===== src/rtl/alu_issue_stage.sv =====
// -----------------------------------------------------------------------------
// alu_issue_stage
//
// Execute-issue stage sitting directly in front of the ALU. It accepts a
// decoded register-read bundle (instruction word plus rs1/rs2 values) over a
// valid/ready handshake. It translates RV32IM R-type and I-type ALU
// instructions into the ALU's one-hot operation select and its two operands.
// The result is presented through a two-entry (main + skid) buffer, so the ALU
// side can stall without losing or duplicating bundles.
//
// Ports:
//   clk              rising-edge clock
//   rst              asynchronous active-high reset
//   in_valid         upstream bundle valid
//   in_ready         stage can accept (registered, equals "skid entry empty")
//   instr            RV32 instruction word
//   rs1_data         source register 1 value
//   rs2_data         source register 2 value
//   flush            synchronous pipeline kill (clears both entries)
//   out_valid        ALU bundle valid
//   out_ready        downstream accepts
//   alu_in1          operand 1 (always rs1_data)
//   alu_in2          operand 2 (rs2_data, sign-extended imm, or shift amount)
//   alu_instructions one-hot ALU op select, zero for illegal bundles
//   rd               destination register index
//   illegal          bundle carries an undecodable instruction
//   illegal_count    saturating count of accepted illegal instructions
// -----------------------------------------------------------------------------
module alu_issue_stage #(
    parameter int XLEN  = 32,
    parameter int OP_W  = 13,
    parameter int CNT_W = 16
) (
    input  logic             clk,
    input  logic             rst,
    input  logic             in_valid,
    output logic             in_ready,
    input  logic [31:0]      instr,
    input  logic [XLEN-1:0]  rs1_data,
    input  logic [XLEN-1:0]  rs2_data,
    input  logic             flush,
    output logic             out_valid,
    input  logic             out_ready,
    output logic [XLEN-1:0]  alu_in1,
    output logic [XLEN-1:0]  alu_in2,
    output logic [OP_W-1:0]  alu_instructions,
    output logic [4:0]       rd,
    output logic             illegal,
    output logic [CNT_W-1:0] illegal_count
);

    // One buffered ALU bundle.
    typedef struct packed {
        logic [XLEN-1:0] in1;
        logic [XLEN-1:0] in2;
        logic [OP_W-1:0] op;
        logic [4:0]      rd;
        logic            illegal;
    } bundle_t;

    localparam int      BUNDLE_W    = $bits(bundle_t);
    localparam bundle_t BUNDLE_ZERO = bundle_t'({BUNDLE_W{1'b0}});

    // Opcodes and funct7 encodings recognised by the decoder.
    localparam logic [6:0] OPC_OP     = 7'b0110011;
    localparam logic [6:0] OPC_OP_IMM = 7'b0010011;
    localparam logic [6:0] F7_BASE    = 7'b0000000;
    localparam logic [6:0] F7_ALT     = 7'b0100000;
    localparam logic [6:0] F7_MULDIV  = 7'b0000001;

    // One-hot ALU operation select values.
    localparam logic [OP_W-1:0] OP_NONE = 13'd0;
    localparam logic [OP_W-1:0] OP_ADD  = 13'd1;
    localparam logic [OP_W-1:0] OP_SUB  = 13'd2;
    localparam logic [OP_W-1:0] OP_XOR  = 13'd4;
    localparam logic [OP_W-1:0] OP_OR   = 13'd8;
    localparam logic [OP_W-1:0] OP_AND  = 13'd16;
    localparam logic [OP_W-1:0] OP_SLL  = 13'd32;
    localparam logic [OP_W-1:0] OP_SRL  = 13'd64;
    localparam logic [OP_W-1:0] OP_SRA  = 13'd128;
    localparam logic [OP_W-1:0] OP_SLT  = 13'd256;
    localparam logic [OP_W-1:0] OP_SLTU = 13'd512;
    localparam logic [OP_W-1:0] OP_MUL  = 13'd1024;
    localparam logic [OP_W-1:0] OP_DIV  = 13'd2048;
    localparam logic [OP_W-1:0] OP_REM  = 13'd4096;

    localparam logic [CNT_W-1:0] CNT_MAX = {CNT_W{1'b1}};
    localparam logic [CNT_W-1:0] CNT_ONE = {{(CNT_W-1){1'b0}}, 1'b1};

    // Instruction fields.
    logic [6:0]      opcode_s;
    logic [2:0]      funct3_s;
    logic [6:0]      funct7_s;
    logic [XLEN-1:0] imm_i_s;
    logic [XLEN-1:0] shamt_s;
    logic [4:0]      unused_rs1_field_s;

    assign opcode_s = instr[6:0];
    assign funct3_s = instr[14:12];
    assign funct7_s = instr[31:25];
    assign imm_i_s  = {{(XLEN-12){instr[31]}}, instr[31:20]};
    assign shamt_s  = {{(XLEN-5){1'b0}}, instr[24:20]};
    // The rs1 index was already used by the register-file read upstream.
    assign unused_rs1_field_s = instr[19:15];

    // State: main (output) entry, skid entry, ready flag, illegal counter.
    bundle_t          main_q, main_d;
    bundle_t          skid_q, skid_d;
    logic             main_valid_q, main_valid_d;
    logic             skid_valid_q, skid_valid_d;
    logic             in_ready_q, in_ready_d;
    logic [CNT_W-1:0] cnt_q, cnt_d;

    bundle_t dec_s;
    logic    acc_s;
    logic    pop_s;

    // Decode the incoming instruction into an ALU bundle.
    always_comb begin
        dec_s.in1     = rs1_data;
        dec_s.in2     = rs2_data;
        dec_s.op      = OP_NONE;
        dec_s.rd      = instr[11:7];
        dec_s.illegal = 1'b0;
        case (opcode_s)
            OPC_OP: begin
                dec_s.in2 = rs2_data;
                case ({funct7_s, funct3_s})
                    {F7_BASE,   3'b000}: dec_s.op = OP_ADD;
                    {F7_BASE,   3'b001}: dec_s.op = OP_SLL;
                    {F7_BASE,   3'b010}: dec_s.op = OP_SLT;
                    {F7_BASE,   3'b011}: dec_s.op = OP_SLTU;
                    {F7_BASE,   3'b100}: dec_s.op = OP_XOR;
                    {F7_BASE,   3'b101}: dec_s.op = OP_SRL;
                    {F7_BASE,   3'b110}: dec_s.op = OP_OR;
                    {F7_BASE,   3'b111}: dec_s.op = OP_AND;
                    {F7_ALT,    3'b000}: dec_s.op = OP_SUB;
                    {F7_ALT,    3'b101}: dec_s.op = OP_SRA;
                    {F7_MULDIV, 3'b000}: dec_s.op = OP_MUL;
                    {F7_MULDIV, 3'b100}: dec_s.op = OP_DIV;
                    {F7_MULDIV, 3'b110}: dec_s.op = OP_REM;
                    default:             dec_s.illegal = 1'b1;
                endcase
            end
            OPC_OP_IMM: begin
                dec_s.in2 = imm_i_s;
                case (funct3_s)
                    3'b000: dec_s.op = OP_ADD;
                    3'b010: dec_s.op = OP_SLT;
                    3'b011: dec_s.op = OP_SLTU;
                    3'b100: dec_s.op = OP_XOR;
                    3'b110: dec_s.op = OP_OR;
                    3'b111: dec_s.op = OP_AND;
                    3'b001: begin
                        // Shifts take only the 5-bit shamt; upper bits select the variant.
                        dec_s.in2 = shamt_s;
                        if (funct7_s == F7_BASE) begin
                            dec_s.op = OP_SLL;
                        end else begin
                            dec_s.illegal = 1'b1;
                        end
                    end
                    3'b101: begin
                        dec_s.in2 = shamt_s;
                        if (funct7_s == F7_BASE) begin
                            dec_s.op = OP_SRL;
                        end else if (funct7_s == F7_ALT) begin
                            dec_s.op = OP_SRA;
                        end else begin
                            dec_s.illegal = 1'b1;
                        end
                    end
                    default: dec_s.illegal = 1'b1;
                endcase
            end
            default: dec_s.illegal = 1'b1;
        endcase
    end

    // A bundle presented alongside flush is never accepted.
    assign acc_s = in_valid & in_ready_q & ~flush;
    assign pop_s = main_valid_q & out_ready;

    // Main/skid buffer next state.
    always_comb begin
        main_d       = main_q;
        skid_d       = skid_q;
        main_valid_d = main_valid_q;
        skid_valid_d = skid_valid_q;
        if (flush) begin
            main_d       = BUNDLE_ZERO;
            skid_d       = BUNDLE_ZERO;
            main_valid_d = 1'b0;
            skid_valid_d = 1'b0;
        end else if (pop_s) begin
            if (skid_valid_q) begin
                // Skid drains into main; in_ready was low, so nothing new arrives.
                main_d       = skid_q;
                main_valid_d = 1'b1;
                skid_valid_d = 1'b0;
            end else if (acc_s) begin
                main_d       = dec_s;
                main_valid_d = 1'b1;
            end else begin
                main_valid_d = 1'b0;
            end
        end else if (!main_valid_q) begin
            if (acc_s) begin
                main_d       = dec_s;
                main_valid_d = 1'b1;
            end else begin
                main_valid_d = 1'b0;
            end
        end else begin
            // Main is stalled: an accepted bundle parks in the skid entry.
            if (acc_s) begin
                skid_d       = dec_s;
                skid_valid_d = 1'b1;
            end else begin
                skid_valid_d = skid_valid_q;
            end
        end
        in_ready_d = ~skid_valid_d;
    end

    // Saturating illegal-instruction counter; flush does not clear it.
    always_comb begin
        cnt_d = cnt_q;
        if (acc_s && dec_s.illegal) begin
            if (cnt_q != CNT_MAX) begin
                cnt_d = cnt_q + CNT_ONE;
            end else begin
                cnt_d = cnt_q;
            end
        end else begin
            cnt_d = cnt_q;
        end
    end

    // State registers with asynchronous reset.
    always_ff @(posedge clk or posedge rst) begin
        if (rst) begin
            main_q       <= BUNDLE_ZERO;
            skid_q       <= BUNDLE_ZERO;
            main_valid_q <= 1'b0;
            skid_valid_q <= 1'b0;
            in_ready_q   <= 1'b1;
            cnt_q        <= {CNT_W{1'b0}};
        end else begin
            main_q       <= main_d;
            skid_q       <= skid_d;
            main_valid_q <= main_valid_d;
            skid_valid_q <= skid_valid_d;
            in_ready_q   <= in_ready_d;
            cnt_q        <= cnt_d;
        end
    end

    assign in_ready         = in_ready_q;
    assign out_valid        = main_valid_q;
    assign alu_in1          = main_q.in1;
    assign alu_in2          = main_q.in2;
    assign alu_instructions = main_q.op;
    assign rd               = main_q.rd;
    assign illegal          = main_q.illegal;
    assign illegal_count    = cnt_q;

endmodule


===== config.mk =====
export PLATFORM = asap7
export DESIGN_NAME = alu_issue_stage
export DESIGN_NICKNAME = d
export VERILOG_FILES = /design/src/rtl/alu_issue_stage.sv
export SDC_FILE = /design/constraint.sdc
export NUM_CORES = 1
export LEC_CHECK = 0
export ABC_AREA = 1
export BUFFER_PORTS_ARGS = -buffer_cell BUFx2_ASAP7_75t_R
export CAP_MARGIN = 5
export CELL_PAD_IN_SITES_DETAIL_PLACEMENT = 0
export CELL_PAD_IN_SITES_GLOBAL_PLACEMENT = 1
export CORE_ASPECT_RATIO = 2
export CORE_MARGIN = 1.2
export CORE_UTILIZATION = 40
export CORNER = BC
export CTS_CLUSTER_SIZE = 40
export DETAILED_ROUTE_END_ITERATION = 6
export PLACE_DENSITY = 0.79
export SLEW_MARGIN = 20
export SYNTH_ARGS = -nofsm -noshare
export SYNTH_HDL_FRONTEND = slang
export SYNTH_SLANG_ARGS = --single-unit

===== constraint.sdc =====
# times in ps, capacitances in fF
create_clock -name clk -period 1260 [get_ports clk]
set_clock_uncertainty 10 [all_clocks]
set_input_delay 63 -clock clk [delete_from_list [all_inputs] [get_ports clk]]
set_output_delay 63 -clock clk [all_outputs]
set_load 3 [all_outputs]

; Word level (Yosys, flattened, before mapping)
; Index checks and enable logic that the tools add are counted.
[word_totals]
elab_cells = 86
regBits = 185
in_bits = 101
out_inout_bits = 101
[classes]
n_reduce_logical = 10
n_bitwise = 5
add_sub_neg = 1
muxes = 31
eq_ne = 25
[ops]
columns = operator, count
row1 = 83-bit two-way mux, 9
row2 = 13-bit case mux with 13 select lines, 1
row3 = 13-bit case mux with 8 select lines, 1
row4 = 45-bit case mux with 2 select lines, 1
row5 = "10-bit by 3-bit equality test with 1-bit output, second input constant", 4
row6 = 32-bit two-way mux, 1
row7 = "10-bit by 4-bit equality test with 1-bit output, second input constant", 3
row8 = "10-bit by 2-bit equality test with 1-bit output, second input constant", 2
row9 = "10-bit by 9-bit equality test with 1-bit output, second input constant", 2
row10 = "16-bit by 1-bit adder with 16-bit output, second input constant", 1
row11 = "16-bit inequality test, second input constant", 1
row12 = "7-bit by 6-bit equality test with 1-bit output, second input constant", 2
row13 = 1-bit two-way mux, 13
row14 = 13-bit two-way mux, 1
row15 = 13-bit OR reduction, 1
row16 = "3-bit equality test, second input constant", 4
row17 = "10-bit by 1-bit equality test with 1-bit output, second input constant", 1
row18 = 10-bit logical NOT, 1
row19 = 8-bit two-way mux, 1
row20 = "7-bit by 5-bit equality test with 1-bit output, second input constant", 1
row21 = 7-bit logical NOT, 1
row22 = "3-bit by 2-bit equality test with 1-bit output, second input constant", 2
row23 = 6-bit two-way mux, 1
row24 = 1-bit case mux with 2 select lines, 2
row25 = other kinds (11), 15

; Logic depth before layout (Yosys ltp)
; Gate-level depths: netlist of the first run.
[logic_depth]
depth_word = 9
mapped_depth = 13
depth_no_buf = 12

; Worst setup path after synthesis of the first run
; No wires, ideal clock.
[synth_timing]
path_type = input to register
start = in instr[14]
end = reg cnt_q[1], in the netlist illegal_count[1]
required_time_ps = 1235.0
setup_slack_ps = 1016.1
setup_time_ps = 15.0
path_stages = 12
arrival_ps = 218.9
path_buffers = 2
path_cell_list = BUFx12f > INVx8 > NOR2x2 > NAND2x2 > NOR2x2 > NOR2x2 > NAND2x2 > NOR3x2 > OAI21x1 > BUFx6f > OAI21x1 > NAND2x2
[synth_via]
elab_chain_len = 6
elab_cells_between_ends = 21
cone_classes = eq/ne: 14 / mux: 3 / reduce/logical: 4
[synth_lines]
columns = element, line
row1 = "start, declared", 38  ; input logic [31:0] instr,
row2 = 10-bit by 4-bit equality test with 1-bit output (tied with other cells), 128  ; case ({funct7_s, funct3_s})
row3 = 13-bit OR reduction (no line), n/a
row4 = 1-bit two-way mux, 128
row5 = 1-bit case mux with 2 select lines *, 125  ; case (opcode_s)
row6 = 1-bit logical AND *, 229  ; if (acc_s && dec_s.illegal) begin
row7 = 2-bit AND reduction (no line) *, n/a
row8 = "end signal, assigned", 248  ; cnt_q <= {CNT_W{1'b0}};
row9 = "end signal, assigned", 255  ; cnt_q <= cnt_d;
row10 = "end, declared", 112  ; logic [CNT_W-1:0] cnt_q, cnt_d;
; Every way passes the cells marked *; elsewhere a longest branch is shown, timed or not.
; A chain may end at the register's enable or synchronous reset.

; Worst setup path in the final report of the first run
[layout_timing]
start = reg skid_valid_q
end = reg main_q, in the netlist alu_in1[17]
[layout_via]
elab_chain_len = 3
[layout_lines]
columns = element, line
row1 = "start, declared", 110  ; logic skid_valid_q, skid_valid_d;
row2 = "start signal, assigned", 253  ; skid_valid_q <= skid_valid_d;
row3 = 83-bit two-way mux, 196  ; if (skid_valid_q) begin
row4 = 83-bit two-way mux, 195  ; end else if (pop_s) begin
row5 = 83-bit two-way mux, 190  ; if (flush) begin
row6 = "end signal, assigned", 250  ; main_q <= main_d;
row7 = "end, declared", 107  ; bundle_t main_q, main_d;
; Every way passes these cells.

==> run_results.csv, run 1 <==
group,metric,value,unit
run_status,status,"finished, final reports clean",
routing,ant_nets,0,
clocking,tritoncts.num_buffers,17,
logic_synthesis,synth.cells.most_frequent,"190 x INVx1_ASAP7_75t_R, 185 x DFFASRHQNx1_ASAP7_75t_R, 133 x AO32x1_ASAP7_75t_R, 64 x BUFx2_ASAP7_75t_R, 64 x OAI21x1_ASAP7_75t_R",
logic_synthesis,share_of_flip_flops_with_an_asynchronous_set_or_reset_after_synthesis,100,%
routing,drt-wirelength-per-cell,2.51,um
routing,routed-wl-m3,2.06,mm
logic_synthesis,yosysTopAreaCellShare,46.6,%
flow_run,drv.max_cap_violation_count,0,
logic_synthesis,synth_compound_gate_area_share,27.1,%
logic_synthesis,post_synthesis_cell_area,150,sq um
sta,timing.final.crit_period,403,ps
global_route,grt-ovfl-total,0,
critical_path,worstPathMaxFanout,65,
floorplanning,fp.dieArea,480,sq um
clocking,clk_pin_slew_worst_paths,13,ps
finish,drive_above_1_share,23.9,%
critical_path,regToRegStartpoint,"skid_valid_q",
floorplanning,start_util,40.8,%
placed_design,place.port_buffers,196,
sta,fin_tns_setup,0,ps
placed_design,hpwlAfterDp,2.56,mm
floorplanning,die_span_x,16.1,um
logic_synthesis,synth_area_leaders,"DFFASRHQNx1_ASAP7_75t_R 47%, AO32x1_ASAP7_75t_R 10%, INVx1_ASAP7_75t_R 5.5%",
routing,via_count,11400,
global_route,maximum_number_of_pins_on_one_net_before_global_route_repair,85,
critical_path,cp.arrival,446,ps
critical_path,reg2reg_to,"alu_in1[17]",
critical_path,r2r_slack,857,ps
routing,drt-vias-per-instance,7.27,
finish,multiInputGateArea,64.0,sq um
logic_synthesis,simple_gate_share_of_the_synthesized_area,14.0,%
critical_path,timing.critical_path.slowest_stage_cell,"NOR2x2_ASAP7_75t_R",
placed_design,gp_routability_congestion,0.544,
finish,final_net_count,1456,
logic_synthesis,postSynthAreaPerCell,0.147,sq um
sta,finalSetupViolations,0,
clocking,ctsHtreeMaxLevel,4,
sta,max_slew_violation_count,0,
routing,totalWireLength,3.94,mm
finish,area_growth_syn_to_layout,20.7,%
global_route,globalRouteTotalUtil,9.89,%
power,vdd_ir_drop_max,1250,uV
critical_path,cpPeakStageDelay,110,ps
critical_path,worst-setup-path-type,"reg2reg",
routing,first_pass_iters,4,
min_path,worstHoldEndpoint,"skid_q[1]",
floorplanning,core,369,sq um
critical_path,cp.buffers_inverters,2,
logic_synthesis,synthMostInstantiatedCell,"INVx1_ASAP7_75t_R",
clocking,clkSinkCount,185,
routing,drt_drc_violations_left,0,
routing,drt_first_iter_violations,331,
sta,unrepaired_setup_endpoints_after_global_routing,"false",
min_path,classification_of_the_worst_slack_hold_path,"in2reg",
sta,finalHoldViolCount,0,
placed_design,place_ws,847,ps
logic_synthesis,synth_fa_ha_area_share,0,%
clocking,clock_latency_on_the_worst_skew_pair,67,ps
critical_path,rr_worst_depth,6,
power,power_density,2770,nW/um^2
routing,topRoutingLayerUsed,"M5",
routing,wl_m4,416,um
floorplanning,pin_count,202,
global_route,via_count_of_the_first_global_routing_pass,10500,
finish,number_of_antenna_diodes,0,
logic_synthesis,post_synth_num_cell_types,40,
critical_path,critPathLaunchType,"flop",
finish,fillers,1949,
clocking,cts_tree,"built",
power,p_leak,80.6,nW
sta,layout_setup_ws,857,ps
routing,detail_route.wirelength.m2,1.37,mm
global_route,grt_pass1_wl,6.01,mm
min_path,hold_path_startpoint,"instr[7]",
min_path,worst_hold_path.num_cells,2,
sta,post-route-period-util,32.0,%
critical_path,worst_path_most_repeated_cell,"AO32x1_ASAP7_75t_R",
critical_path,cell_chain_of_the_critical_path,"INVx1 > BUFx3 > AND3x1 > NOR2x2 > AO32x1 > AO32x1",
critical_path,path_delay_family,"simple AND/OR/NAND/NOR gates",
critical_path,cp.required,1302,ps
sta,tightestPinTransition,243,ps
clocking,quantity_of_gates_resized_following_cts,0,
clocking,clockRootBuffer,"BUFx8_ASAP7_75t_R",
logic_synthesis,synth.ff_latch_count,185,
clocking,ctsLongestPathBuffers,2,
finish,seq_area,70.1,sq um
power,pnr_total_power,0.503,mW
logic_synthesis,synth-main-ff-cell,"DFFASRHQNx1_ASAP7_75t_R",
sta,max_slew_margin,24.0,%
logic_synthesis,synthesis.instances,1021,
floorplanning,chipHeight,29.8,um
logic_synthesis,yosysWarningCount,1,
floorplanning,rows,100,
logic_synthesis,cell_taking_the_most_area_after_synthesis,"DFFASRHQNx1_ASAP7_75t_R",
logic_synthesis,dominant_combinational_cell_family_by_area_after_synthesis,"compound AO/OA/AOI/OAI gates",
sta,maximum_achievable_frequency,2.48,GHz
logic_synthesis,seq_area_frac_synth,46.6,%
logic_synthesis,synthXorXnorAreaFrac,1.49,%
critical_path,critPathCaptureType,"flop",
[what timing repair did]
action,CTS,global route
hold endpoints to repair,0,2
hold buffers,0,2
setup buffers,0,0
[layout make-up]
type	count	share of cell area (%)
Multi-Input combinational cell	550	35.2
Clock inverter	14	1.55
Inverter	207	5.24
Timing Repair Buffer	209	8.69
Tap cell	200	3.21
Clock buffer	18	2.96
Sequential cell	185	38.6
Tie cell	185	4.46
[cell families after synthesis]
logic type	after synthesis
compound gates	349
xor+xnor	14
buf+inv	285
flops	185
other cells	1
simple gates	187
[registers in the layout (all words and copies together) (netlist names)]
signal	flops
illegal	1
alu_in2	32
skid_valid_q	1
alu_instructions	13
illegal_count	16
rd	5
in_ready	1
out_valid	1
skid_q	83
alu_in1	32
[power by group]
part           switching (mW)  internal (mW)  total, mW
registers             0.00741          0.152      0.160
clock network           0.108          0.133      0.241
logic                  0.0649         0.0368      0.102
[cell usage in the layout (no fill, tap or decap), drive strengths merged]
cell type,count
XOR2,14
AND3,16
AO22,35
INV,215
AO21,53
OAI21,64
AOI21,31
AND2,12
NAND2,77
OA21,1
AOI22,3
OAI22,20
AND4,1
AO221,7
AO32,133
AOI211,1
TIEHI,185
OR4,4
NAND3,21
CKINVDC,6
NOR2,44
BUF,227
DFFASRHQN,185
AOI221,1
AND5,1
OR2,4
NOR3,7
[worst max path at each step]
| stage | slack [ps] | depth (start not counted) | to | start |
|---|---|---|---|---|
| global placement | 844 | 8 | alu_in2[16] | flush |
| global route | 849 | 7 | alu_instructions[4] | skid_valid_q |
| finish | 857 | 6 | alu_in1[17] | skid_valid_q |
| floorplan | 708 | 1 | in_ready | rst |
| CTS | 869 | 7 | alu_in2[6] | skid_valid_q |
| detailed placement | 847 | 8 | alu_in2[26] | flush |
[stage by stage]
step	cells	hold slack (ps)	instance area, sq um	util (%)
after global routing	1568	0.0621	181	49.2
after CTS	1565	1.16	181	49.1
final	1568	2.60	181	49.2
after detailed placement	1533	28.2	173	46.9
after global placement	1532	28.0	173	46.8
after floorplan	1205	26.9	158	-
[per-layer routing]
metal	up-vias	GRT usage (%)
M1	4013	-
M2	6487	21.2
M3	814	21.5
M4	81	3.27
M5	0	2.23
M6	0	0
M7	-	0
Power figures use the tool's default switching activity.
==> run 2, diff against run 1 <==
--- a/config.mk
+++ b/config.mk
@@ -5,7 +5,7 @@
 export SDC_FILE = /design/constraint.sdc
 export NUM_CORES = 1
 export LEC_CHECK = 0
-export ABC_AREA = 1
+export ABC_AREA = 0
 export BUFFER_PORTS_ARGS = -buffer_cell BUFx2_ASAP7_75t_R
 export CAP_MARGIN = 5
 export CELL_PAD_IN_SITES_DETAIL_PLACEMENT = 0
@@ -16,7 +16,7 @@
 export CORNER = BC
 export CTS_CLUSTER_SIZE = 40
 export DETAILED_ROUTE_END_ITERATION = 6
-export PLACE_DENSITY = 0.79
+export PLACE_DENSITY = 0.82
 export SLEW_MARGIN = 20
 export SYNTH_ARGS = -nofsm -noshare
 export SYNTH_HDL_FRONTEND = slang
==> constraint.sdc (replaced) <==
# times in ps, capacitances in fF
create_clock -name clk -period 360 [get_ports clk]
set_clock_uncertainty 10 [all_clocks]
set_input_delay 18 -clock clk [delete_from_list [all_inputs] [get_ports clk]]
set_output_delay 18 -clock clk [all_outputs]
set_load 3 [all_outputs]
==> run 2 against run 1 <==
Effect of this change: synthesized cell count fell by 14%; combinational power rose to 3.6 times the previous value; die area fell by 8.0%; via count rose by 2.8%; worst hold slack got worse by 0.24 ps; register-to-register slack got worse by 760 ps; utilization rose by 7.3 points; worst setup slack got worse by 760 ps; sequential power rose to 3.4 times the previous value; clock power rose to 3.6 times the previous value; total power rose to 3.5 times the previous value; critical endpoint is now illegal_count[10]; highest routed layer unchanged.
==> run_results.csv, run 2 <==
group,metric,value,unit
finish,largest_register_ff_count,83,
logic_synthesis,yosysWarningCount,1,
logic_synthesis,post_synth_num_cell_types,41,
sta,max_slew_violation_count,0,
sta,fin_tns_setup,0,ps
sta,timing.final.crit_period,266,ps
finish,drive_above_1_share,41.2,%
logic_synthesis,seq_area_frac_synth,51.3,%
routing,via_count,11700,
finish,final_net_count,1622,
critical_path,path_delay_family,"simple AND/OR/NAND/NOR gates",
logic_synthesis,share_of_flip_flops_with_an_asynchronous_set_or_reset_after_synthesis,100,%
sta,max_slew_margin,51.4,%
floorplanning,rows,96,
critical_path,critPathLaunchType,"flop",
critical_path,cp.arrival,304,ps
floorplanning,chipHeight,28.6,um
global_route,maximum_number_of_pins_on_one_net_before_global_route_repair,63,
finish,regMostFlops,"skid_q",
logic_synthesis,synthMostInstantiatedCell,"DFFASRHQNx1_ASAP7_75t_R",
floorplanning,die_span_x,15.5,um
global_route,grt_pass1_wl,5.78,mm
critical_path,rr_worst_depth,6,
routing,drt-vias-per-instance,6.79,
clocking,clk_pin_slew_worst_paths,11,ps
clocking,ctsHtreeMaxLevel,4,
critical_path,worst_path_most_repeated_cell,"OR5x1_ASAP7_75t_R",
critical_path,reg2reg_to,"illegal_count[10]",
floorplanning,core,337,sq um
finish,stdcell_count,1726,
finish,layout.cell_area.non_filler,191,sq um
clocking,postCtsSetupRepairBufs,0,
power,p_leak,87.0,nW
placed_design,hpwlAfterDp,2.39,mm
finish,commonest_cells_after_routing_fill_and_taps_aside,"501 x BUFx2_ASAP7_75t_R, 185 x DFFASRHQNx1_ASAP7_75t_R, 185 x TIEHIx1_ASAP7_75t_R",
clocking,ctsLongestPathBuffers,2,
finish,final_common_cell,"BUFx2_ASAP7_75t_R",
sta,tightestPinTransition,155,ps
logic_synthesis,post_synthesis_cell_area,137,sq um
logic_synthesis,synth-main-ff-cell,"DFFASRHQNx1_ASAP7_75t_R",
routing,drt_first_iter_violations,304,
global_route,via_count_of_the_first_global_routing_pass,11000,
placed_design,place_ws,80.7,ps
power,vdd_ir_drop_max,4930,uV
routing,wl_m4,339,um
logic_synthesis,postSynthAreaPerCell,0.156,sq um
routing,drt_drc_violations_left,0,
routing,totalWireLength,3.71,mm
critical_path,r2r_slack,94,ps
floorplanning,pin_count,202,
critical_path,worst-setup-path-type,"reg2reg",
clocking,cts_tree,"built",
finish,area_growth_syn_to_layout,39.4,%
finish,number_of_antenna_diodes,0,
critical_path,cp.buffers_inverters,0,
sta,maximum_achievable_frequency,3.76,GHz
min_path,worstHoldEndpoint,"skid_q[19]",
critical_path,cell_chain_of_the_critical_path,"OR5x2 > OR5x1 > NOR2x1 > AO32x2 > OR5x1 > XNOR2x2",
min_path,worst_hold_path.num_cells,5,
clocking,tritoncts.num_buffers,17,
flow_run,drv.max_cap_violation_count,0,
logic_synthesis,synth_area_leaders,"DFFASRHQNx1_ASAP7_75t_R 51%, AO32x1_ASAP7_75t_R 7.9%, OAI22x1_ASAP7_75t_R 6.8%",
critical_path,worstPathMaxFanout,14,
placed_design,place.port_buffers,196,
clocking,clockRootBuffer,"BUFx8_ASAP7_75t_R",
clocking,clkSinkCount,185,
routing,ant_nets,0,
logic_synthesis,yosysTopAreaCellShare,51.3,%
run_status,status,"finished, final reports clean",
critical_path,cp.required,398,ps
clocking,clock_latency_on_the_worst_skew_pair,63,ps
routing,first_pass_iters,4,
critical_path,regToRegStartpoint,"illegal_count[0]",
floorplanning,start_util,40.5,%
critical_path,timing.critical_path.slowest_stage_cell,"DFFASRHQNx1_ASAP7_75t_R",
sta,finalHoldViolCount,0,
routing,routed-wl-m3,2.00,mm
critical_path,cpPeakStageDelay,57,ps
global_route,grt-ovfl-total,0,
sta,post-route-period-util,73.9,%
placed_design,post_dp_cell_area,161,sq um
global_route,globalRouteTotalUtil,10.1,%
routing,detail_route.wirelength.m2,1.27,mm
routing,topRoutingLayerUsed,"M5",
placed_design,gp_routability_congestion,0.539,
floorplanning,fp.dieArea,442,sq um
logic_synthesis,synth.cells.most_frequent,"185 x DFFASRHQNx1_ASAP7_75t_R, 167 x INVx1_ASAP7_75t_R, 93 x AO32x1_ASAP7_75t_R, 71 x BUFx2_ASAP7_75t_R, 64 x OAI22x1_ASAP7_75t_R",
finish,fillers,1785,
sta,unrepaired_setup_endpoints_after_global_routing,"false",
logic_synthesis,synth.ff_latch_count,185,
critical_path,critPathCaptureType,"flop",
power,power_density,9270,nW/um^2
sta,layout_setup_ws,93.9,ps
routing,drt-wirelength-per-cell,2.15,um
min_path,hold_path_startpoint,"instr[20]",
placed_design,placed_cells_incl_taps,1389,
sta,finalSetupViolations,0,
logic_synthesis,synthesis.instances,875,
logic_synthesis,cell_taking_the_most_area_after_synthesis,"DFFASRHQNx1_ASAP7_75t_R",
min_path,classification_of_the_worst_slack_hold_path,"in2reg",
finish,final_util,56.5,%
run 2: changes by cell type in the layout (fill, tap and decap cells not counted), sizes merged, moves of 16 or more:
cell / previous run / this run
BUF: 227 / 544
NAND2: 77 / 19
OAI21: 64 / 9
OAI22: 20 / 64
AO32: 133 / 94
INV: 215 / 177
NOR2: 44 / 9
AO21: 53 / 27
OA22: 0 / 22
NAND3: 21 / 1
OR3: 0 / 16
run 2: cell type report:
cell class / count / area (sq um) / share of cell area, %
Clock buffer: 20 / 5.95 / 3.12
Clock inverter: 12 / 1.85 / 0.971
Inverter: 168 / 7.42 / 3.89
Multi-Input combinational cell: 440 / 52.8 / 27.7
Sequential cell: 185 / 70.1 / 36.8
Tap cell: 192 / 5.60 / 2.94
Tie cell: 185 / 8.09 / 4.25
Timing Repair Buffer: 524 / 38.8 / 20.4
run 2: kinds of logic (layout without fill, tap and decap cells):
| family | after synthesis | in the layout | synth area share, % |
|---|---|---|---|
| xor+xnor | 14 | 14 | 1.74 |
| other cells | 1 | 185 | 0.0320 |
| compound gates | 317 | 317 | 29.1 |
| simple gates | 109 | 109 | 7.70 |
| buf+inv | 249 | 724 | 10.1 |
| flops | 185 | 185 | 51.3 |
run 2: worst max path at each step:
| stage | startpoint | endpoint | cells past startpoint |
|---|---|---|---|
| 6_report | illegal_count[0] | illegal_count[10] | 6 |
| 5_1_grt | illegal_count[0] | illegal_count[10] | 6 |
| 4_1_cts | illegal_count[0] | illegal_count[10] | 6 |
| 3_5_place_dp | instr[5] | alu_in2[12] | 8 |
| 3_3_place_gp | instr[5] | alu_in2[14] | 8 |
| 2_1_floorplan | rst | in_ready | 1 |
run 2: tightest hold or removal path: cells and delay by family:
family | cells | cell delay (ps)
compound gates | 2 | 30
buf+inv | 2 | 24
simple gates | 1 | 13
run 2: repair_timing:
item,in CTS,in global routing
hold endpoints to repair,224,15
hold buffers,286,19
resized for setup,0,0
run 2: routing by layer:
| metal | track usage, % | up-vias |
|---|---|---|
| M1 | - | 4251 |
| M3 | 22.5 | 794 |
| M2 | 21.3 | 6579 |
| M4 | 2.58 | 93 |
| M6 | 0 | 0 |
| M7 | 0 | - |
| M5 | 2.61 | 0 |
run 2: power breakdown:
part | switching, mW | total [mW] | internal, mW
clock | 0.357 | 0.856 | 0.499
sequential | 0.0260 | 0.544 | 0.518
combinational | 0.206 | 0.367 | 0.161
total | 0.590 | 1.77 | 1.18
run 2: per-stage QoR:
stage,total power [mW],hold WS [ps]
2_1_floorplan,0.774,12.5
3_3_place_gp,0.856,25.0
3_5_place_dp,0.859,25.2
4_1_cts,1.77,-21.9
5_1_grt,1.82,0.562
6_report,1.77,2.35
==> run 3, diff against run 2 <==
==> constraint.sdc (replaced) <==
# times in ps, capacitances in fF
create_clock -name clk -period 235 [get_ports clk]
set_clock_uncertainty 10 [all_clocks]
set_input_delay 11.75 -clock clk [delete_from_list [all_inputs] [get_ports clk]]
set_output_delay 11.75 -clock clk [all_outputs]
set_load 3 [all_outputs]
==> run 3 against run 2 <==
Effect of this change: the run now ends with hold timing, setup timing unresolved; critical endpoint is now skid_q[26]; clock power up 48%; count of clock-buffer cells in the layout decreased by 3; total power is 54% higher; utilization rose by 2.6 points; via count rose by 2.3%; highest routed layer unchanged.
==> run_results.csv, run 3 (synthesis results as in run 2) <==
group,metric,value,unit
sta,max_slew_violation_count,0,
critical_path,worst-setup-path-type,"reg2reg",
routing,via_count,12000,
global_route,globalRouteTotalUtil,10.2,%
finish,stdcell_count,1826,
finish,regMostFlops,"skid_q",
min_path,classification_of_the_worst_slack_hold_path,"in2async",
floorplanning,pin_count,202,
clocking,tritoncts.num_buffers,17,
placed_design,place.port_buffers,196,
routing,drt_drc_violations_left,0,
global_route,grt_pass1_wl,5.86,mm
placed_design,post_dp_cell_area,165,sq um
floorplanning,start_util,40.5,%
clocking,clkSinkCount,185,
routing,routed-wl-m3,2.03,mm
critical_path,cp.required,270,ps
critical_path,cpPeakStageDelay,52,ps
finish,drive_above_1_share,44.9,%
finish,area_growth_syn_to_layout,45.9,%
finish,final_net_count,1723,
routing,ant_nets,0,
placed_design,place_ws,-4.55,ps
clocking,cts_tree,"built",
critical_path,critPathCaptureType,"flop",
sta,tightestPinTransition,145,ps
sta,timing.hold.ws,-1.95,ps
power,power_density,13600,nW/um^2
run_status,failing_checks,"hold timing, setup timing",
power,vdd_ir_drop_max,7390,uV
finish,multiInputGateArea,52.8,sq um
sta,max_slew_margin,54.6,%
clocking,ctsHtreeMaxLevel,4,
routing,totalWireLength,3.77,mm
floorplanning,core,337,sq um
sta,finalHoldViolCount,6,
routing,drt_first_iter_violations,287,
floorplanning,die_span_x,15.5,um
sta,layout_setup_ws,-17.6,ps
finish,largest_register_ff_count,83,
sta,post-route-period-util,108,%
placed_design,hpwlAfterDp,2.55,mm
floorplanning,rows,96,
floorplanning,fp.dieArea,442,sq um
run_status,status,"finished, violations left",
sta,maximum_achievable_frequency,3.96,GHz
global_route,maximum_number_of_pins_on_one_net_before_global_route_repair,53,
routing,drt-vias-per-instance,6.57,
finish,fillers,1762,
clocking,clockRootBuffer,"BUFx8_ASAP7_75t_R",
clocking,ctsLongestPathBuffers,2,
global_route,via_count_of_the_first_global_routing_pass,11200,
clocking,clock_latency_on_the_worst_skew_pair,62,ps
placed_design,placed_cells_incl_taps,1427,
power,p_leak,94.6,nW
critical_path,cp.arrival,287,ps
sta,timing.final.crit_period,253,ps
critical_path,cell_chain_of_the_critical_path,"NOR2x1 > BUFx3 > AOI21x1 > BUFx6f > AO32x1 > BUFx2",
global_route,grt-ovfl-total,0,
floorplanning,chipHeight,28.6,um
clocking,clk_pin_slew_worst_paths,19,ps
routing,detail_route.wirelength.m2,1.27,mm
critical_path,critPathLaunchType,"flop",
finish,seq_area,70.1,sq um
flow_run,drv.max_cap_violation_count,0,
power,pnr_total_power,2.72,mW
placed_design,gp_routability_congestion,0.587,
routing,wl_m4,329,um
critical_path,worstPathMaxFanout,52,
finish,commonest_cells_after_routing_fill_and_taps_aside,"561 x BUFx2_ASAP7_75t_R, 185 x DFFASRHQNx1_ASAP7_75t_R, 185 x TIEHIx1_ASAP7_75t_R",
critical_path,timing.critical_path.slowest_stage_cell,"DFFASRHQNx1_ASAP7_75t_R",
finish,final_common_cell,"BUFx2_ASAP7_75t_R",
routing,drt-wirelength-per-cell,2.06,um
finish,number_of_antenna_diodes,0,
routing,first_pass_iters,4,
finish,layout.cell_area.non_filler,200,sq um
sta,finalSetupViolations,34,
## run 3: cell count changes in the layout (fill, tap and decap cells not counted), moves of 2 or more
cell and delta:
INVx3_ASAP7_75t_R -2, BUFx2_ASAP7_75t_R +60, INVx5_ASAP7_75t_R +3, BUFx3_ASAP7_75t_R +27
BUFx12_ASAP7_75t_R -2, BUFx6f_ASAP7_75t_R +14
## run 3: what timing repair did
| action | 4_1_cts | 5_1_grt |
|---|---|---|
| endpoints found under the hold margin | 289 | 49 |
| endpoints found under the setup margin | 1 | 1 |
| setup buffers | 3 | 0 |
| hold buffers | 296 | 69 |
| pin swaps | 1 | 0 |
| cloned | 0 | 0 |
| resized for setup | 0 | 1 |
## run 3: area by class of cell
| class | instances | share of cell area, % |
|---|---|---|
| clock inverters | 14 | 1.30 |
| inverters | 168 | 3.72 |
| clock buffers | 17 | 2.66 |
| well taps | 192 | 2.81 |
| flip-flops and latches | 185 | 35.2 |
| repair buffers | 625 | 23.9 |
| multi-input cells | 440 | 26.4 |
| tie cells | 185 | 4.06 |
## run 3: worst paths after layout
check | startpoint | to | slack, ps | cells after the start
setup / recovery | out_valid | skid_q[26] | -18 | 6
hold reg to reg | illegal_count[15] | illegal_count[15] | 28 | 1
max in group asynchronous | rst | in_ready | 119 | 6
min in group clk | rs2_data[28] | alu_in2[28] | 0.3 | 7
setup reg to reg | out_valid | skid_q[26] | -18 | 6
hold / removal | rst | alu_in2[29] | -2 | 6
## run 3: power breakdown
part	internal, mW	total [mW]	switching [mW]
clock network	0.702	1.27	0.569
logic	0.290	0.625	0.335
registers	0.792	0.825	0.0330
## run 3: stage by stage
stage / hold WS (ps) / TNS (ps) / util [%]
2_1_floorplan: 6.30 / -69.3 / -
3_3_place_gp: 16.6 / -3.21 / 48.8
3_5_place_dp: 16.5 / -4.55 / 48.8
4_1_cts: -32.1 / 0 / 57.7
5_1_grt: 0.706 / -215 / 59.1
6_report: -1.95 / -348 / 59.1
## run 3: worst max-delay path, delay by kind of cell, from the launching register on
kind | cells | cell delay [ps]
simple gates | 1 | 27
compound gates | 2 | 48
buf+inv | 3 | 61
flops | 1 | 52
## run 3: metal layers
metal | global-route usage, % | vias up | share of wire [%]
M1 | - | 4452 | -
M2 | 20.6 | 6618 | 34
M3 | 22.7 | 809 | 54
M4 | 2.86 | 109 | 8.7
M5 | 3.47 | 0 | 3.7
M6 | 0 | 0 | 0
M7 | 0 | - | 0
